### config.mk
export PLATFORM = asap7
export DESIGN_NAME = axi_lite_regfile_flat
export DESIGN_NICKNAME = d
export VERILOG_FILES = /design/src/rtl/axi_lite_regfile_if.sv /design/src/rtl/axi_lite_regfile.sv /design/src/flat_wrapper.sv
export SDC_FILE = /design/constraint.sdc
export NUM_CORES = 1
export LEC_CHECK = 0
export BUFFER_PORTS_ARGS = -buffer_cell BUFx2_ASAP7_75t_R
export CORE_AREA = 2 2 38.8 39
export CORNER = TC
export CTS_BUF_LIST = BUFx8_ASAP7_75t_R
export DETAILED_ROUTE_END_ITERATION = 16
export DIE_AREA = 0 0 40.8 41
export PLACE_DENSITY_LB_ADDON = 0.08
export REMOVE_ABC_BUFFERS = 1
export SYNTH_ARGS = -nofsm -noshare
export SYNTH_HDL_FRONTEND = slang
export SYNTH_SLANG_ARGS = --single-unit
### constraint.sdc
# times in ps, capacitances in fF
create_clock -name aclk -period 1120 [get_ports aclk]
set_clock_uncertainty 5 [all_clocks]
set_input_delay 56 -clock aclk [delete_from_list [all_inputs] [get_ports aclk]]
set_output_delay 56 -clock aclk [all_outputs]
set_load 2 [all_outputs]
### src/rtl/axi_lite_regfile_if.sv
// AXI4-Lite bus bundle (five channels) shared by a register-file slave and its master.
// Clock and reset are kept outside the interface.
interface axi_lite_regfile_if #(
    parameter int ADDR_WIDTH = 32,
    parameter int DATA_WIDTH = 32
);
    logic [ADDR_WIDTH-1:0]   awaddr;
    logic                    awvalid;
    logic                    awready;
    logic [DATA_WIDTH-1:0]   wdata;
    logic [DATA_WIDTH/8-1:0] wstrb;
    logic                    wvalid;
    logic                    wready;
    logic [1:0]              bresp;
    logic                    bvalid;
    logic                    bready;
    logic [ADDR_WIDTH-1:0]   araddr;
    logic                    arvalid;
    logic                    arready;
    logic [DATA_WIDTH-1:0]   rdata;
    logic [1:0]              rresp;
    logic                    rvalid;
    logic                    rready;

    modport master (
        output awaddr, awvalid, input awready,
        output wdata, wstrb, wvalid, input wready,
        input  bresp, bvalid, output bready,
        output araddr, arvalid, input arready,
        input  rdata, rresp, rvalid, output rready
    );

    modport slave (
        input  awaddr, awvalid, output awready,
        input  wdata, wstrb, wvalid, output wready,
        output bresp, bvalid, input bready,
        input  araddr, arvalid, output arready,
        output rdata, rresp, rvalid, input rready
    );
endinterface

### src/rtl/axi_lite_regfile.sv
// AXI4-Lite slave terminating the bus in NUM_REGS registers with byte strobes,
// read-only hardware-sourced registers and SLVERR for out-of-range / read-only writes.
module axi_lite_regfile #(
    parameter int                              ADDR_WIDTH = 32,
    parameter int                              DATA_WIDTH = 32,
    parameter int                              NUM_REGS   = 16,
    parameter logic [NUM_REGS-1:0]             RO_MASK    = '0,
    parameter logic [NUM_REGS*DATA_WIDTH-1:0]  RESET_VAL  = '0
) (
    input  logic                           aclk,
    input  logic                           areset,
    axi_lite_regfile_if.slave              s,
    output logic [NUM_REGS*DATA_WIDTH-1:0] reg_out,
    input  logic [NUM_REGS*DATA_WIDTH-1:0] hw_in,
    output logic [NUM_REGS-1:0]            wr_pulse
);
    localparam int         STRB_W      = DATA_WIDTH / 8;
    localparam int         OFFS        = $clog2(STRB_W);
    localparam logic [1:0] RESP_OKAY   = 2'b00;
    localparam logic [1:0] RESP_SLVERR = 2'b10;

    typedef enum logic { W_IDLE, W_RESP } w_state_e;
    typedef enum logic { R_IDLE, R_DATA } r_state_e;

    w_state_e              w_state_q;
    r_state_e              r_state_q;
    logic                  aw_held_q, w_held_q;
    logic [ADDR_WIDTH-1:0] aw_addr_q;
    logic [DATA_WIDTH-1:0] w_data_q;
    logic [STRB_W-1:0]     w_strb_q;
    logic                  bvalid_q;
    logic [1:0]            bresp_q;
    logic [NUM_REGS-1:0]   wr_pulse_q;
    logic                  rvalid_q;
    logic [1:0]            rresp_q;
    logic [DATA_WIDTH-1:0] rdata_q;
    logic [DATA_WIDTH-1:0] regs_q [NUM_REGS];

    logic [ADDR_WIDTH-1:0] w_idx, r_idx;
    logic                  commit;
    logic [NUM_REGS-1:0]   w_hit;
    logic [NUM_REGS-1:0]   wr_pulse_d;
    logic [DATA_WIDTH-1:0] rdata_d;
    logic [1:0]            rresp_d;

    // NOTE: every signal gets a default at the top of always_comb so no path leaves it unassigned (no latch).
    always_comb begin
        w_idx   = aw_addr_q >> OFFS;
        r_idx   = s.araddr >> OFFS;
        commit  = (w_state_q == W_IDLE) && aw_held_q && w_held_q;
        w_hit   = '0;
        rdata_d = '0;
        rresp_d = RESP_SLVERR;
        for (int i = 0; i < NUM_REGS; i++) begin
            if (w_idx == ADDR_WIDTH'(i) && !RO_MASK[i]) w_hit[i] = 1'b1;
            if (r_idx == ADDR_WIDTH'(i)) begin
                rresp_d = RESP_OKAY;
                rdata_d = RO_MASK[i] ? hw_in[i*DATA_WIDTH +: DATA_WIDTH] : regs_q[i];
            end
        end
        wr_pulse_d = commit ? w_hit : '0;
    end

    // NOTE: sequential state uses non-blocking assignments only, so every flop samples pre-edge values.
    always_ff @(posedge aclk) begin
        if (areset) begin
            w_state_q  <= W_IDLE;
            aw_held_q  <= 1'b0;
            w_held_q   <= 1'b0;
            aw_addr_q  <= '0;
            w_data_q   <= '0;
            w_strb_q   <= '0;
            bvalid_q   <= 1'b0;
            bresp_q    <= RESP_OKAY;
            wr_pulse_q <= '0;
            // NOTE: the register bank is flops, not RAM, so it can and must be reset element by element.
            for (int i = 0; i < NUM_REGS; i++)
                regs_q[i] <= RO_MASK[i] ? '0 : RESET_VAL[i*DATA_WIDTH +: DATA_WIDTH];
        end else begin
            wr_pulse_q <= wr_pulse_d;
            case (w_state_q)
                W_IDLE: begin
                    if (commit) begin
                        for (int i = 0; i < NUM_REGS; i++)
                            for (int b = 0; b < STRB_W; b++)
                                if (w_hit[i] && w_strb_q[b]) regs_q[i][b*8 +: 8] <= w_data_q[b*8 +: 8];
                        bresp_q   <= (|w_hit) ? RESP_OKAY : RESP_SLVERR;
                        bvalid_q  <= 1'b1;
                        aw_held_q <= 1'b0;
                        w_held_q  <= 1'b0;
                        w_state_q <= W_RESP;
                    end else begin
                        if (s.awvalid && !aw_held_q) begin
                            aw_addr_q <= s.awaddr;
                            aw_held_q <= 1'b1;
                        end
                        if (s.wvalid && !w_held_q) begin
                            w_data_q <= s.wdata;
                            w_strb_q <= s.wstrb;
                            w_held_q <= 1'b1;
                        end
                    end
                end
                W_RESP: begin
                    if (s.bready) begin
                        bvalid_q  <= 1'b0;
                        w_state_q <= W_IDLE;
                    end
                end
                default: w_state_q <= W_IDLE;
            endcase
        end
    end

    // Read data is captured on the AR handshake, so a same-edge commit is not visible to it.
    always_ff @(posedge aclk) begin
        if (areset) begin
            r_state_q <= R_IDLE;
            rvalid_q  <= 1'b0;
            rresp_q   <= RESP_OKAY;
            rdata_q   <= '0;
        end else begin
            case (r_state_q)
                R_IDLE: begin
                    if (s.arvalid) begin
                        rdata_q   <= rdata_d;
                        rresp_q   <= rresp_d;
                        rvalid_q  <= 1'b1;
                        r_state_q <= R_DATA;
                    end
                end
                R_DATA: begin
                    if (s.rready) begin
                        rvalid_q  <= 1'b0;
                        r_state_q <= R_IDLE;
                    end
                end
                default: r_state_q <= R_IDLE;
            endcase
        end
    end

    assign s.awready = (w_state_q == W_IDLE) && !aw_held_q;
    assign s.wready  = (w_state_q == W_IDLE) && !w_held_q;
    assign s.bvalid  = bvalid_q;
    assign s.bresp   = bresp_q;
    assign s.arready = (r_state_q == R_IDLE);
    assign s.rvalid  = rvalid_q;
    assign s.rresp   = rresp_q;
    assign s.rdata   = rdata_q;
    assign wr_pulse  = wr_pulse_q;

    for (genvar i = 0; i < NUM_REGS; i++) begin : g_out
        assign reg_out[i*DATA_WIDTH +: DATA_WIDTH] = regs_q[i];
    end
endmodule

### src/flat_wrapper.sv
// flat-port wrapper written by rule: the top's interface ports become plain ports
module axi_lite_regfile_flat 
#(
    parameter int                              ADDR_WIDTH = 32,
    parameter int                              DATA_WIDTH = 32,
    parameter int                              NUM_REGS   = 16,
    parameter logic [NUM_REGS-1:0]             RO_MASK    = '0,
    parameter logic [NUM_REGS*DATA_WIDTH-1:0]  RESET_VAL  = '0
)
  (aclk, areset, reg_out, hw_in, wr_pulse, s_awaddr, s_awvalid, s_awready, s_wdata, s_wstrb, s_wvalid, s_wready, s_bresp, s_bvalid, s_bready, s_araddr, s_arvalid, s_arready, s_rdata, s_rresp, s_rvalid, s_rready);
  axi_lite_regfile_if #(.ADDR_WIDTH(ADDR_WIDTH), .DATA_WIDTH(DATA_WIDTH)) s_i ();
  input  logic aclk;
  input  logic areset;
  output logic [NUM_REGS*DATA_WIDTH-1:0] reg_out;
  input  logic [NUM_REGS*DATA_WIDTH-1:0] hw_in;
  output logic [NUM_REGS-1:0] wr_pulse;
  input wire logic [$bits(s_i.awaddr)-1:0] s_awaddr;
  input wire logic [$bits(s_i.awvalid)-1:0] s_awvalid;
  output wire logic [$bits(s_i.awready)-1:0] s_awready;
  input wire logic [$bits(s_i.wdata)-1:0] s_wdata;
  input wire logic [$bits(s_i.wstrb)-1:0] s_wstrb;
  input wire logic [$bits(s_i.wvalid)-1:0] s_wvalid;
  output wire logic [$bits(s_i.wready)-1:0] s_wready;
  output wire logic [$bits(s_i.bresp)-1:0] s_bresp;
  output wire logic [$bits(s_i.bvalid)-1:0] s_bvalid;
  input wire logic [$bits(s_i.bready)-1:0] s_bready;
  input wire logic [$bits(s_i.araddr)-1:0] s_araddr;
  input wire logic [$bits(s_i.arvalid)-1:0] s_arvalid;
  output wire logic [$bits(s_i.arready)-1:0] s_arready;
  output wire logic [$bits(s_i.rdata)-1:0] s_rdata;
  output wire logic [$bits(s_i.rresp)-1:0] s_rresp;
  output wire logic [$bits(s_i.rvalid)-1:0] s_rvalid;
  input wire logic [$bits(s_i.rready)-1:0] s_rready;
  assign s_i.awaddr = s_awaddr;
  assign s_i.awvalid = s_awvalid;
  assign s_awready = s_i.awready;
  assign s_i.wdata = s_wdata;
  assign s_i.wstrb = s_wstrb;
  assign s_i.wvalid = s_wvalid;
  assign s_wready = s_i.wready;
  assign s_bresp = s_i.bresp;
  assign s_bvalid = s_i.bvalid;
  assign s_i.bready = s_bready;
  assign s_i.araddr = s_araddr;
  assign s_i.arvalid = s_arvalid;
  assign s_arready = s_i.arready;
  assign s_rdata = s_i.rdata;
  assign s_rresp = s_i.rresp;
  assign s_rvalid = s_i.rvalid;
  assign s_i.rready = s_rready;
  axi_lite_regfile #(.ADDR_WIDTH(ADDR_WIDTH), .DATA_WIDTH(DATA_WIDTH), .NUM_REGS(NUM_REGS), .RO_MASK(RO_MASK), .RESET_VAL(RESET_VAL)) u_core (.aclk(aclk), .areset(areset), .s(s_i), .reg_out(reg_out), .hw_in(hw_in), .wr_pulse(wr_pulse));
endmodule
### asap7_excerpts/config.mk
# From asap7/config.mk (excerpt)
# A value set with ?= is a default, which the design's own settings replace.
export DONT_USE_CELLS          = *x1p*_ASAP7* *xp*_ASAP7*
export DONT_USE_CELLS          += SDF* ICG*
export IO_PLACER_H             ?= M4
export IO_PLACER_V             ?= M5
export PLACE_DENSITY ?= 0.60
export MIN_ROUTING_LAYER       ?= M2
export MIN_CLK_ROUTING_LAYER   ?= M4
export MAX_ROUTING_LAYER       ?= M7
### asap7_excerpts/tech.lef
# From asap7/lef/asap7_tech_1x_201209.lef (excerpt)
LAYER M2
  TYPE ROUTING ;
  DIRECTION HORIZONTAL ;
  WIDTH 0.018 ;
  PITCH 0.045 0.036 ;
END M2
LAYER M3
  TYPE ROUTING ;
  DIRECTION VERTICAL ;
  PITCH 0.036 ;
  WIDTH 0.018 ;
END M3
LAYER M4
  TYPE ROUTING ;
  DIRECTION HORIZONTAL ;
  PITCH 0.048 ;
  WIDTH 0.024 ;
END M4
LAYER M5
  TYPE ROUTING ;
  DIRECTION VERTICAL ;
  PITCH 0.048 ;
  WIDTH 0.024 ;
END M5
LAYER M6
  TYPE ROUTING ;
  DIRECTION HORIZONTAL ;
  PITCH 0.064 ;
  WIDTH 0.032 ;
END M6
LAYER M7
  TYPE ROUTING ;
  DIRECTION VERTICAL ;
  PITCH 0.064 ;
  WIDTH 0.032 ;
  TYPE ROUTING ;
  DIRECTION VERTICAL ;
END M7
# From asap7/lef/asap7sc7p5t_28_R_1x_220121a.lef (excerpt)
SITE asap7sc7p5t
  CLASS CORE ;
  SIZE 0.054 BY 0.270 ;
END asap7sc7p5t
### asap7_excerpts/setRC.tcl
# From asap7/setRC.tcl (excerpt)
# Resistance in kohm and capacitance in fF, per um of wire. Final timing uses extracted values instead.
set_layer_rc -layer M2 -resistance 4.62311E-02 -capacitance 1.84542E-01
set_layer_rc -layer M3 -resistance 3.63251E-02 -capacitance 1.53955E-01
set_layer_rc -layer M4 -resistance 2.03083E-02 -capacitance 1.89434E-01
set_layer_rc -layer M5 -resistance 1.93005E-02 -capacitance 1.71593E-01
set_layer_rc -layer M6 -resistance 1.18619E-02 -capacitance 1.76146E-01
set_layer_rc -layer M7 -resistance 1.25311E-02 -capacitance 1.47030E-01
set_wire_rc -signal -resistance 3.23151E-02 -capacitance 1.73323E-01
set_wire_rc -clock -resistance 5.13971E-02 -capacitance 1.44549E-01
### asap7_excerpts/cells.lib
/* Parts of the Liberty data used for synthesis and timing (excerpt, values as in the source). It
   holds, for a selection of cell families, the type with the most instances after synthesis (run
   1). It also covers part of the worst setup path after layout (run 1). Some of that path's arcs
   have their delay table, in full. All files have the units and conditions of the first. Everything
   else is left out. */
/* asap7/lib/NLDM/asap7sc7p5t_INVBUF_RVT_TT_nldm_220122.lib.gz */
library (asap7sc7p5t_INVBUF_RVT_TT_nldm_211120) {
  delay_model : table_lookup;
  capacitive_load_unit (1,ff);
  leakage_power_unit : "1pW";
  time_unit : "1ps";
  voltage_unit : "1V";
  input_threshold_pct_fall : 50;
  input_threshold_pct_rise : 50;
  nom_temperature : 25;
  nom_voltage : 0.7;
  output_threshold_pct_fall : 50;
  output_threshold_pct_rise : 50;
  slew_lower_threshold_pct_fall : 10;
  slew_lower_threshold_pct_rise : 10;
  slew_upper_threshold_pct_fall : 90;
  slew_upper_threshold_pct_rise : 90;
  operating_conditions (PVT_0P7V_25C) {
    process : 1;
    temperature : 25;
    voltage : 0.7;
  }
  cell (INVx1_ASAP7_75t_R) {
    area : 0.04374;
    leakage_power () {
      value : 51.1588;
    }
    pin (Y) {
      direction : output;
      function : "!A";
    }
    pin (A) {
      direction : input;
      capacitance : 0.619928;
    }
  }
}
/* asap7/lib/NLDM/asap7sc7p5t_OA_RVT_TT_nldm_211120.lib.gz */
library (asap7sc7p5t_OA_RVT_TT_nldm_211120) {
  lu_table_template (delay_template_7x7_x1) {
    variable_1 : input_net_transition;
    variable_2 : total_output_net_capacitance;
  }
  cell (OA21x2_ASAP7_75t_R) {
    area : 0.10206;
    pin (Y) {
      direction : output;
      function : "(A1 * B) + (A2 * B)";
      timing () {
        related_pin : "A2";
        timing_sense : positive_unate;
        timing_type : combinational;
        cell_fall (delay_template_7x7_x1) {
          index_1 ("5, 10, 20, 40, 80, 160, 320");
          index_2 ("1.44, 2.88, 5.76, 11.52, 23.04, 46.08, 92.16");
          values ( \
            "23.7496, 27.2029, 32.9431, 43.0255, 62.0723, 99.6304, 174.522", \
            "25.1128, 28.5773, 34.3032, 44.415, 63.4473, 101.005, 175.893", \
            "28.2634, 31.7266, 37.4671, 47.5623, 66.6215, 104.268, 179.098", \
            "34.282, 37.7652, 43.53, 53.5663, 72.6427, 110.264, 185.039", \
            "42.9291, 46.6267, 52.5942, 62.9456, 82.053, 119.585, 194.456", \
            "55.0393, 59.0121, 65.3016, 75.7632, 95.0174, 132.842, 207.39", \
            "71.4792, 75.9554, 82.7653, 93.5677, 112.82, 150.28, 225.441" \
          );
        }
      }
    }
    pin (A1) {
      direction : input;
      capacitance : 0.554684;
    }
    pin (A2) {
      direction : input;
      capacitance : 0.584891;
    }
    pin (B) {
      direction : input;
      capacitance : 0.572654;
    }
  }
}
/* asap7/lib/NLDM/asap7sc7p5t_SEQ_RVT_TT_nldm_220123.lib */
library (asap7sc7p5t_SEQ_RVT_TT_nldm_220123) {
  cell (DFFHQNx1_ASAP7_75t_R) {
    area : 0.2916;
    leakage_power () {
      value : 229.737;
    }
    pin (QN) {
      direction : output;
      function : "IQN";
    }
    pin (CLK) {
      direction : input;
      capacitance : 0.474736;
    }
    pin (D) {
      direction : input;
      capacitance : 0.558822;
    }
    ff (IQN,IQNN) {
      clocked_on : "CLK";
      next_state : "!D";
    }
  }
}
/* asap7/lib/NLDM/asap7sc7p5t_SIMPLE_RVT_TT_nldm_211120.lib.gz */
library (asap7sc7p5t_SIMPLE_RVT_TT_nldm_211120) {
  lu_table_template (delay_template_7x7_x1) {
    variable_1 : input_net_transition;
    variable_2 : total_output_net_capacitance;
  }
  cell (OR3x1_ASAP7_75t_R) {
    area : 0.08748;
    leakage_power () {
      value : 98.7865;
    }
    pin (Y) {
      direction : output;
      function : "(A) + (B) + (C)";
    }
    pin (A) {
      direction : input;
      capacitance : 0.591509;
    }
    pin (B) {
      direction : input;
      capacitance : 0.553062;
    }
    pin (C) {
      direction : input;
      capacitance : 0.553348;
    }
  }
  cell (OR4x1_ASAP7_75t_R) {
    area : 0.10206;
    pin (Y) {
      direction : output;
      function : "(A) + (B) + (C) + (D)";
      timing () {
        related_pin : "D";
        timing_sense : positive_unate;
        timing_type : combinational;
        cell_fall (delay_template_7x7_x1) {
          index_1 ("5, 10, 20, 40, 80, 160, 320");
          index_2 ("0.72, 1.44, 2.88, 5.76, 11.52, 23.04, 46.08");
          values ( \
            "36.674, 40.7448, 47.3437, 58.3922, 78.1093, 115.792, 190.54", \
            "37.6846, 41.7428, 48.3407, 59.393, 79.099, 116.809, 191.546", \
            "39.549, 43.6281, 50.2253, 61.2706, 80.98, 118.685, 193.412", \
            "42.9612, 47.0284, 53.5922, 64.6341, 84.3385, 122.039, 196.768", \
            "47.8582, 52.0525, 58.8766, 70.0989, 89.9795, 127.712, 202.461", \
            "54.7942, 59.236, 66.3184, 77.8726, 98.0583, 136.125, 210.858", \
            "65.7483, 70.5089, 78.165, 90.1969, 110.737, 148.931, 224.166" \
          );
        }
      }
    }
    pin (A) {
      direction : input;
      capacitance : 0.596175;
    }
    pin (B) {
      direction : input;
      capacitance : 0.551855;
    }
    pin (C) {
      direction : input;
      capacitance : 0.547777;
    }
    pin (D) {
      direction : input;
      capacitance : 0.567232;
    }
  }
}
-- After elaboration in Yosys (flattened, before gate mapping)
Memory sizes are Yosys's and may differ from the RTL's.
Cells that the tools add are included.
- eq/ne operators: 34
- mux-type cells: 451
- bitwise operators: 67
- reductions and logical operators: 86
- operators with widths (operator ; count):
    32-bit 2-to-1 mux ; 16
    8-bit 2-to-1 mux ; 64
    30-bit by 4-bit == test with 1-bit output, second input constant ; 16
    1-bit 2-to-1 mux ; 350
    30-bit by 3-bit == test with 1-bit output, second input constant ; 8
    30-bit by 2-bit == test with 1-bit output, second input constant ; 4
    1-bit logical AND ; 70
    32-bit logical NOT ; 2
    1-bit bitwise OR ; 64
    30-bit by 1-bit == test with 1-bit output, second input constant ; 2
    2-bit 2-to-1 mux ; 17
    16-bit OR reduction ; 1
    2-bit AND reduction ; 6
    1-bit case mux with 2 select lines ; 4
    2-bit inequality test, second input constant ; 3
    3-bit AND reduction ; 2
    2-bit nonzero test ; 2
    1-bit inverter ; 3
    1-bit logical NOT ; 2
    2-bit by 1-bit inequality test with 1-bit output, second input constant ; 1
    2-bit OR reduction ; 1
- flip-flop bits (word level): 126
- RAM bits: 512
- input port bits: 619
- output and inout port bits: 569
- logic and storage cells: 652
- memories: 1
- memories (name ; words ; bits a word ; read ports ; clocked after memory_dff ; wr ports ; RTL line ; source):
    u_core.regs_q ; 16 ; 32 ; 16 ; 0 ; 16 ; axi_lite_regfile.sv:37 ; logic [DATA_WIDTH-1:0] regs_q [NUM_REGS];

-- Longest topological paths before layout
Gate-level depths: netlist (run 1).
- word-level depth: 17
- mapped depth: 12
- mapped depth without buffers: 9

-- Worst setup path after synthesis (run 1)
Ideal clock, no wire load.
- path kind: input port to flip-flop
- start: input s_araddr[30]
- end: register u_core.rdata_q[17] (netlist: u_core.s.rdata[17])
- setup time: 20.7 ps
- arrival: 397.8 ps
- slack: 696.5 ps
- stages on the path: 12
- path buffers: 3
- cells stage by stage: OR4x1 OR2x2 BUFx2 BUFx3 BUFx2 OR4x1 OA21x2 AND3x1 OA211x2 AO22x1 AO21x1 OAI21x1
- longest elaborated chain between the ends: 17
- RTL lines (item ; RTL line ; source):
    start: declaration ; flat_wrapper.sv:27 ; input wire logic [$bits(s_i.araddr)-1:0] s_araddr;
    32-bit logical NOT ; axi_lite_regfile.sv:56 ; if (r_idx == ADDR_WIDTH'(i)) begin
    32-bit 2-to-1 mux (15 in a row) ; axi_lite_regfile.sv:56 ;
    32-bit 2-to-1 mux (*) ; axi_lite_regfile.sv:56 ;
    end signal: assignment ; axi_lite_regfile.sv:126 ; rdata_q <= rdata_d;
    end: declaration ; axi_lite_regfile.sv:36 ; logic [DATA_WIDTH-1:0] rdata_q;
Mark *: on every way between the ends. The rest lies on a longest branch, timed or not.
A chain may end at the register's enable or synchronous reset.

-- Worst setup path in the final report (run 1)
- start: input s_araddr[22]
- end: register u_core.rdata_q[24] (netlist: u_core.s.rdata[24])
The elaborated chain is that of the path after synthesis.

-- The excerpt's cells in the synthesized netlist (run 1)
- instances and area (cell ; count ; area of all instances (um^2)):
    DFFHQNx1 ; 634 ; 184.874
    INVx1 ; 591 ; 25.850
    OR3x1 ; 391 ; 34.205
    OA21x2 ; 110 ; 11.227
    OR4x1 ; 35 ; 3.572
    types not in the excerpt (27) ; 1784 ; 183.475
    total ; 3545 ; 443.203

-- Slew, load and delay along the final worst setup path (run 1)
Extracted parasitics: loads include the wires, and delays are computed at the effective capacitance, not at the whole load.
- path kind: input port to flip-flop
- arrival at the input port: 56.0 ps
- arc by arc (cell ; arc ; edges ; input wire delay (ps) ; input slew (ps) ; load capacitance (fF) ; cell delay (ps) ; output arrival (ps)):
    BUFx2 ; A->Y ; fall->fall ; 0.1 ; 0.2 ; 0.70 ; 15.3 ; 71.4
    OR4x1 ; D->Y ; fall->fall ; 0.1 ; 7.1 ; 10.68 ; 71.4 ; 142.8
    OR4x1 ; B->Y ; fall->fall ; 7.7 ; 91.5 ; 26.59 ; 138.8 ; 289.2
    OR3x1 ; C->Y ; fall->fall ; 5.1 ; 201.3 ; 18.78 ; 112.3 ; 406.6
    OA22x2 ; A2->Y ; fall->fall ; 1.6 ; 145.0 ; 0.64 ; 52.1 ; 460.4
    OA21x2 ; A2->Y ; fall->fall ; 0.0 ; 13.6 ; 2.24 ; 28.0 ; 488.4
    OR3x1 ; B->Y ; fall->fall ; 0.5 ; 16.5 ; 4.03 ; 43.0 ; 531.9
    OA211x2 ; C->Y ; fall->fall ; 1.7 ; 36.3 ; 1.41 ; 48.2 ; 581.8
    OA211x2 ; B->Y ; fall->fall ; 0.2 ; 15.3 ; 1.57 ; 38.9 ; 620.9
    AOI221x1 ; B1->Y ; fall->rise ; 0.2 ; 15.9 ; 0.62 ; 15.3 ; 636.4
- arrival: 636.5 ps
- required time: 1190.0 ps
- slack: 553.5 ps

==> metrics.txt, run 1 <==
first-pass GRT wire length ~26 mm; Die ar. between 1500 and 2000 um^2; CP Data Required Time 1190 ps; initial core utilization 0.3287; LEAKAGE 0.5240 uW; DRT iter0 DRCs approximately 910; worst reg2reg startpoint u_core.w_state_q; Num CTS Buffers 83; FILL cells about 7000; Final setup viols 0; Switch Pwr about 350 uW; dominant cell type by area after synthesis DFFHQNx1; Top FF cell, synth DFFHQNx1; Die W just over 40 um; worst slew pin tran roughly 290 ps; multi-input logic area approximately 210 um^2; final max-slew violation count 0; DR vias between 30000 and 40000; Final nets between 4000 and 5000; Cell variety after synth 32; sequential area share after synthesis 0.4171; Area Growth Syn to Fin 16.27%; IO Pins 1188; Syn. warnings 1; Achievable Freq 1.765 GHz; Gate power share 0.075; H-Tree Depth 3; Setup crit start kind input port; top-count cell post-synth DFFHQNx1; Max Cap Viol 0; share of cells above drive strength 1 0.3678; sequential power share 0.488; worst relative slew slack 0.09649; Skew-Pair Late Insertion Delay between 90 and 100 ps; synthesized instance count 3545; status finished clean; crit share post-route 0.5058; Arrival @ worst endpoint about 640 ps; Port Buffer Count approximately 670; Wirelength per Cell ~4.4 um; origin of the worst setup path s_araddr[22]; Yosys top cell area share 0.4171; part of the power in the clock network 0.437; Area after DPL slightly below 500 um^2; Ant. Diodes 0; worst min-delay path startpoint s_wstrb[0]; Cell Int Power roughly 1100 uW; final wirelength roughly 20 mm; final hold violations 0; Sw Share 0.2428; global route overflow 0; DRT antenna net count 0; CTS tree built; Async SR Flop Fraction 0; Post-CTS Repair Setup Buffers 0; largest net degree at the start of global routing between 100 and 150; Die Ht around 41 um; Synth Cell Area between 400 and 500 um^2; Max IR drop VDD around 0.00088 V; core area 1348 um^2; Design Area, Final between 500 and 600 um^2; clk buf depth 3; CP Class in -> reg; drt drc 0; placement row count 136; Yosys reg bits 634; Area contributors post-synth DFFHQNx1, OAI21x1, OA211x2; TritonCTS sink count approximately 630; fin crit period roughly 570 ps; commonest cells in the netlist DFFHQNx1, INVx1, OR3x1, OAI21x1, BUFx2; DP HPWL 15.46 mm; total negative slack 0 ps; vias per std cell 8.489; setup repair after global routing missed its margin false; Worst-path clk slew between 15 and 20 ps; FF+latch area about 180 um^2; Worst Path Max Fanout 28; P per Cell Area about 2800 nW/um^2; Root Buffer Master BUFx8; Hold Path Class in -> reg; Syn Area/Cell about 0.13 um^2; drt first pass iters 4; GRT Overall Usage 0.1354; RD Place Congestion about 0.6; Crit. End Element flop; vias in the first global route approximately 31000
routing by layer:
metal / vias up / routed length, um / GRT usage
M1: 13284 / - / -
M3: 2872 / 8058 / 0.2318
M4: 354 / 2834 / 0.08032
M7: - / 0 / 0
M2: 22295 / 8569 / 0.3390
M6: 0 / 0 / 0
M5: 0 / 490 / 0.01735
worst paths after layout:
kind	end	slack, ps	cells past startpoint
worst max-delay path	u_core.s.rdata[24]	553	10
worst min-delay path	u_core.w_strb_q[0]	10	3
worst max register to register	u_core.regs_q[1][50]	621	8
worst min register to register	u_core.regs_q[0][90]	53	1
registers in the layout (all words and copies together) (netlist names):
register	flops
u_core.s.bresp	1
u_core.r_state_q	1
u_core.aw_held_q	1
u_core.w_state_q	1
u_core.s.rresp	1
u_core.w_held_q	1
u_core.s.bvalid	1
u_core.wr_pulse	16
u_core.regs_q	512
u_core.aw_addr_q	30
u_core.s.rdata	32
u_core.w_strb_q	4
u_core.w_data_q	32
u_core.s.rvalid	1
cell type report:
type / instances / area share
inverter: 591 / 0.05025
clock buffer: 118 / 0.04006
tap: 341 / 0.01930
tie: 2 / 0.0001698
sequential: 634 / 0.3587
timing repair buffer: 848 / 0.1218
clock inverter: 35 / 0.003904
multi-input combinational: 2002 / 0.4058
logic make-up after synthesis:
kind of cell,share of synthesized area
and+or+nand+nor,0.1917
DFF,0.4171
buffers and inverters,0.1109
AOI/OAI and AO/OA,0.2802
other,0.00009869
layout by cell type, fill, tap and decap left out, types with 2 or more instances in the layout:
cell,netlist,routed
AND3x1,51,51
DFFHQNx1,634,634
TIELOx1,1,2
NAND2x1,290,290
OR2x2,56,56
OR4x1,35,35
OAI21x1,336,336
BUFx2,311,806
AO222x2,5,5
AO221x1,55,55
INVx1,591,617
OR5x1,4,4
BUFx8,0,119
OA221x2,3,3
AND2x2,30,30
AOI21x1,14,14
AO21x1,116,116
OA21x2,110,110
AO22x1,9,9
AOI221x1,10,10
INVx2,0,5
OA222x2,50,50
AND4x1,17,17
OA22x2,21,21
BUFx3,4,37
AOI22x1,3,3
BUFx6f,2,4
OR3x1,391,391
NOR2x1,76,76
NOR3x1,6,6
OAI22x1,7,7
OA211x2,305,305
through the flow:
| step | util | hold WS, ps | power, uW | worst slack, ps | std cells |
|---|---|---|---|---|---|
| floorplan | - | 45.71 | 781.4 | 467.2 | 3229 |
| global placement | 0.3579 | 52.39 | 819.8 | 483.0 | 4280 |
| detailed placement | 0.3579 | 53.26 | 819.7 | 481.4 | 4280 |
| CTS | 0.3822 | 0.2881 | 1438 | 582.1 | 4571 |
| global route | 0.3822 | 2.030 | 1466 | 566.0 | 4571 |
| finish | 0.3822 | 10.04 | 1435 | 553.5 | 4571 |
critical path: stages:
cell,delay [ps]
BUFx2,15
OR4x1,71
OR4x1,139
OR3x1,112
OA22x2,52
OA21x2,28
OR3x1,43
OA211x2,48
OA211x2,39
AOI221x1,15
power groups by stage:
stage / Clock [uW] / Combinational [uW] / Sequential (uW)
2_1_floorplan: 0 / 46.0 / 735
3_3_place_gp: 0 / 98.1 / 722
3_5_place_dp: 0 / 98.0 / 722
4_1_cts: 630 / 107 / 701
5_1_grt: 654 / 112 / 701
6_report: 627 / 107 / 701
timing repair:
action                                  4_1_cts  5_1_grt
hold endpoints to repair                     70        0
hold buffers                                138        0
resized for setup                             0        0
endpoints found under the setup margin        0        0
(Power assumes the default switching activity.)
==> inputs of run 2 (changes only) <==
--- a/config.mk
+++ b/config.mk
@@ -5,6 +5,7 @@
 export SDC_FILE = /design/constraint.sdc
 export NUM_CORES = 1
 export LEC_CHECK = 0
+export ABC_AREA = 1
 export BUFFER_PORTS_ARGS = -buffer_cell BUFx2_ASAP7_75t_R
 export CORE_AREA = 2 2 38.8 39
 export CORNER = TC
==> constraint.sdc (replaced) <==
# times in ps, capacitances in fF
create_clock -name aclk -period 530 [get_ports aclk]
set_clock_uncertainty 5 [all_clocks]
set_input_delay 26.5 -clock aclk [delete_from_list [all_inputs] [get_ports aclk]]
set_output_delay 26.5 -clock aclk [all_outputs]
set_load 2 [all_outputs]
==> metrics.txt, run 2 <==
CP Cell Sequence AND4x1 -> AND3x1 -> AND3x1 -> AO21x1 -> NOR2x1 -> AO21x1; fin crit period 440.7 ps; share of cells above drive strength 1 0.3227; top-count cell post-synth INVx1; worst relative slew slack 0.1300; synthesized instance count ~3700; sequential area share after synthesis 0.4161; H-Tree Depth 3; total negative slack 0 ps; crit-path max cell delay ~89 ps; Hold Path Class in -> reg; Syn. warnings 1; Yosys reg bits 634; Async SR Flop Fraction 0; Final nets roughly 5200; xor and xnor area share after synthesis 0; crit share post-route 0.8314; status finished clean; Final setup viols 0; FILL cells a little over 7000; worst slack at placement ~46 ps; Die Ht between 40 and 50 um; worst min-delay path startpoint areset; RR Endpoint u_core.regs_q[1][204]; drt first pass iters 5; Top FF cell, synth DFFHQNx1; Syn Area/Cell around 0.12 um^2; initial core utilization 0.3295; Root Buffer Master BUFx8; IO Pins roughly 1200; DRT antenna net count 0; commonest non-fill, non-tap cells in the layout BUFx2, INVx1, DFFHQNx1, AO21x1, NOR2x1; TritonCTS sink count between 600 and 700; worst slew pin tran ~280 ps; Ant. Diodes 0; vias in the first global route around 31000; Crit. End Element flop; Worst R2R Path Depth 6; WP buf/inv 0; Worst R2R Setup Slack ~89 ps; DRT iter0 DRCs approximately 760; CP Data Required Time 614 ps; Biggest register u_core.regs_q; drt drc 0; first-pass GRT wire length approximately 24 mm; Setup crit start kind flop; origin of the worst setup path u_core.aw_addr_q[8]; Yosys top cell area share 0.4161; placement row count around 140; RD Place Congestion slightly above 0.6; Max IR drop VDD 0.002173 V; global route overflow 0; P per Cell Area between 5000 and 6000 nW/um^2; Achievable Freq between 2 and 2.5 GHz; Area Growth Syn to Fin 19.76%; Synth Cell Area approximately 440 um^2; Max Cap Viol 0; Die W a little over 40 um; commonest cells in the netlist INVx1, DFFHQNx1, AO21x1, NOR2x1, OA21x2; Worst Path Max Fanout 16; Cell variety after synth 36; fin util 0.3946; Skew-Pair Late Insertion Delay around 100 ps; LEAKAGE between 0.5 and 0.6 uW; Wirelength per Cell around 3.7 um; cell depth of the worst setup path 6; vias per std cell about 7.7; Die ar. about 1700 um^2; core area roughly 1300 um^2; setup repair after global routing missed its margin false; post-cts resize count 0; CTS tree built; critical path's slowest cell AO21x1; largest family of logic cells by synthesized area compound AO/OA/AOI/OAI gates; final wirelength around 18 mm; worst reg2reg startpoint u_core.aw_addr_q[8]; Num CTS Buffers 84; dominant cell type by area after synthesis DFFHQNx1; Largest register FFs 512; final hold violations 0; final worst slack between 80 and 90 ps; Arrival @ worst endpoint around 520 ps; cell family with most CP delay simple AND/OR/NAND/NOR gates; Setup crit end u_core.regs_q[1][204]; adder-cell share of the synthesized area 0; clk buf depth 3; DR vias approximately 38000; Area contributors post-synth DFFHQNx1, AO21x1, NOR2x1; Port Buffer Count between 600 and 700; Compound-Gate Fraction of Synth Area 0.2990; largest net degree at the start of global routing 95; CP Class reg -> reg; Worst-path clk slew 15 ps; final max-slew violation count 0; DP HPWL roughly 15 mm; simple-gate area share of the yosys netlist 0.1814; commonest non-fill, non-tap cell in the layout BUFx2; GRT Overall Usage 0.1250
## run 2: cell count changes after synthesis, sizes merged, moves of 125 or more
| cell | previous run | this run |
|---|---|---|
| AO21 | 116 | 617 |
| NAND2 | 290 | 127 |
| NOR2 | 76 | 456 |
| OA21 | 110 | 235 |
| OA211 | 305 | 11 |
| OAI21 | 336 | 133 |
| OR3 | 391 | 19 |
## run 2: final cells by class
class                           count  area [um^2]  share of cell area
Timing Repair Buffer              990        73.21              0.1376
Clock inverter                     49        2.420            0.004549
Multi-Input combinational cell   2151        213.4              0.4011
Tie cell                            2      0.08748           0.0001644
Clock buffer                      101        17.67             0.03321
Inverter                          691        30.43             0.05719
Sequential cell                   634        184.9              0.3475
Tap cell                          341        9.944             0.01869
## run 2: repair_timing
item | CTS | global route
setup buffers | 0 | 0
hold endpoints to repair | 72 | 0
hold buffers | 280 | 0
endpoints found under the setup margin | 0 | 0
## run 2: power by group
group          total (uW)  switching (uW)  internal, uW
combinational         295             177           118
sequential           1490            29.4          1460
clock                1210             554           660
total                3000             761          2240
## run 2: metrics by stage
step                power, uW  area (um^2)  hold WS, ps  instances
finish                   3004        532.0        11.94       4959
CTS                      3014        532.0        1.102       4959
global placement         1790        491.5        45.83       4529
detailed placement       1790        491.5        46.25       4529
global route             3081        532.0        5.507       4959
floorplan                1703        428.7        16.21       3478
## run 2: cells by family after synthesis
group / after synthesis
other cells: 1
flops: 634
compound gates: 1274
buf+inv: 890
simple gates: 877
## run 2: per-layer routing
metal,routed length [um],share of wire,track usage
M3,6852,0.38,0.1981
M2,8221,0.45,0.3299
M7,0,0,0
M6,0,0,0
M4,2576,0.14,0.06755
M5,592,0.032,0.02508
## run 2: worst min path at each step
stage	depth (start not counted)	slack, ps	endpoint
after floorplan	1	16	u_core.s.bresp[1]
after global placement	1	46	u_core.regs_q[1][26]
after detailed placement	1	46	u_core.regs_q[1][13]
after CTS	6	1	u_core.s.rdata[23]
after global routing	6	6	u_core.aw_addr_q[30]
final	6	12	u_core.s.rdata[23]
## run 2: worst reg2reg max path: stages (launching register included)
cell and delay [ps]:
DFFHQNx1 59, AND4x1 63, AND3x1 64, AND3x1 77
AO21x1 104, NOR2x1 35, AO21x1 26
==> inputs of run 3 (changes only) <==
==> constraint.sdc (replaced) <==
# times in ps, capacitances in fF
create_clock -name aclk -period 368 [get_ports aclk]
set_clock_uncertainty 5 [all_clocks]
set_input_delay 18.4 -clock aclk [delete_from_list [all_inputs] [get_ports aclk]]
set_output_delay 18.4 -clock aclk [all_outputs]
set_load 2 [all_outputs]
==> metrics.txt, run 3 (synthesized netlist as in run 2, its figures left out) <==
RR Endpoint u_core.regs_q[1][135]; Skew-Pair Late Insertion Delay ~98 ps; vias per std cell roughly 7.5; GRT Overall Usage 0.1270; final hold violations 0; crit-path max cell delay about 56 ps; WHS Endpoint u_core.w_strb_q[1]; drt first pass iters 6; LEAKAGE about 0.60 uW; FILL cells between 7000 and 8000; critical path's slowest cell DFFHQNx1; vias in the first global route roughly 33000; final max-slew violation count 0; cell depth of the worst setup path 10; P per Cell Area a little under 8000 nW/um^2; drt drc 0; H-Tree Depth 3; Largest register FFs between 500 and 600; Die Ht just over 40 um; worst reg2reg startpoint u_core.aw_addr_q[30]; RD Place Congestion slightly above 0.6; Max Cap Viol 0; Hold Path Class in -> reg; Worst R2R Path Depth 10; Root Buffer Master BUFx8; M4 Wirelength ~2.7 mm; global route overflow 0; CP Class reg -> reg; Biggest register u_core.regs_q; setup repair after global routing missed its margin true; WP buf/inv 1; crit share post-route 0.9793; core area ~1300 um^2; Port Buffer Count 669; worst slew pin tran roughly 190 ps; final wirelength about 19 mm; Achievable Freq roughly 2.8 GHz; hold path cells 6; worst relative slew slack 0.4043; largest net degree at the start of global routing 67; Die W 40.80 um; commonest non-fill, non-tap cell in the layout BUFx2; Worst R2R Setup Slack 8 ps; Non-Filler Instances between 5000 and 6000; DRT antenna net count 0; Max IR drop VDD 0.002593 V; Ant. Diodes 0; cell family with most CP delay simple AND/OR/NAND/NOR gates; Die ar. 1673 um^2; TritonCTS sink count ~630; DRT iter0 DRCs roughly 760; CP Data Required Time 454 ps; Wirelength per Cell 3.565 um; routed length on M2 about 8.2 mm; fin crit period 360.4 ps; commonest non-fill, non-tap cells in the layout BUFx2, INVx1, DFFHQNx1, AO21x1, NOR2x1; Setup crit start kind flop; Final nets 5431; Worst-path clk slew 16 ps; Final setup viols 0; placement row count approximately 140; share of cells above drive strength 1 0.3638; CP Cell Sequence AND4x1 -> AND5x2 -> AND2x4 -> NAND2x2 -> NOR2x1 -> AND3x4 -> NAND2x2 -> BUFx3 -> OA21x2 -> AO21x1; Worst Path Max Fanout 7; worst min-delay path startpoint s_wstrb[1]; Inst Count DP 4738; initial core utilization 0.3295; CTS tree built; Area Growth Syn to Fin 26.34%; DP HPWL 15.10 mm; Crit. End Element flop; top sig layer M6; total negative slack 0 ps; M3 routed WL 7.127 mm; first-pass GRT wire length between 20 and 25 mm; IO Pins 1188; DR vias approximately 40000; clk buf depth 3; status finished clean; Arrival @ worst endpoint about 450 ps; Num CTS Buffers just over 80; Crit path top cell by count NAND2x2
[run 3: cell count changes in the layout (fill, tap and decap cells not counted), moves of 5 or more]
cell     change
BUFx8        +5
BUFx6f      +91
BUFx2       +39
NAND2x2      +8
BUFx3      +124
NAND2x1      -8
INVx1       -16
[run 3: area by class of cell]
cell class / instances / area (um^2) / share of cell area
Inverter: 691 / 30.46 / 0.05426
Timing Repair Buffer: 1246 / 100.6 / 0.1792
Sequential cell: 634 / 184.9 / 0.3294
Tap cell: 341 / 9.944 / 0.01772
Multi-Input combinational cell: 2155 / 214.8 / 0.3827
Tie cell: 2 / 0.08748 / 0.0001559
Clock inverter: 34 / 2.012 / 0.003585
Clock buffer: 106 / 18.55 / 0.03304
[run 3: timing repair]
item	4_1_cts	5_1_grt
gates cloned	4	0
pin swaps	4	18
setup buffers	0	8
resized for setup	2	17
endpoints found under the setup margin	79	315
hold buffers	319	0
hold endpoints to repair	101	0
[run 3: per-stage QoR]
step / worst slack (ps) / total power (uW) / area, um^2 / hold WS, ps / util
2_1_floorplan: -110.5 / 2453 / 428.7 / 8.109 / -
3_3_place_gp: -20.49 / 2612 / 515.3 / 40.88 / 0.3822
3_5_place_dp: -22.60 / 2613 / 515.3 / 41.05 / 0.3822
4_1_cts: -7.039 / 4410 / 559.6 / 0.09744 / 0.4151
5_1_grt: -1.536 / 4510 / 561.3 / 3.591 / 0.4163
6_report: 7.636 / 4406 / 561.3 / 12.43 / 0.4163
[run 3: worst max path at each step]
| stage | from | end | slack, ps |
|---|---|---|---|
| after global routing | u_core.aw_addr_q[22] | u_core.regs_q[1][137] | -2 |
| after detailed placement | s_araddr[20] | u_core.s.rdata[21] | -23 |
| after CTS | u_core.aw_addr_q[21] | u_core.regs_q[0][182] | -7 |
| after floorplan | s_araddr[26] | u_core.s.rresp[1] | -110 |
| after global placement | s_araddr[20] | u_core.s.rdata[21] | -20 |
| final | u_core.aw_addr_q[30] | u_core.regs_q[1][135] | 8 |
[run 3: tightest hold or removal path: stages]
cell	delay, ps
BUFx2	15
BUFx2	17
BUFx2	18
BUFx2	19
OA21x2	23
BUFx2	17
[run 3: routing by layer]
layer | global-route usage | up-vias
M3 | 0.2070 | 2655
M7 | 0 | -
M2 | 0.3300 | 22027
M4 | 0.06958 | 358
M5 | 0.02265 | 2
M6 | 0 | 0
M1 | - | 14250
[run 3: report_power, final]
part           internal [uW]  switching (uW)  leakage (uW)
clock network            990             792        0.0267
logic                    204             270         0.434
registers               2110            40.9         0.140
total                   3300            1100         0.600
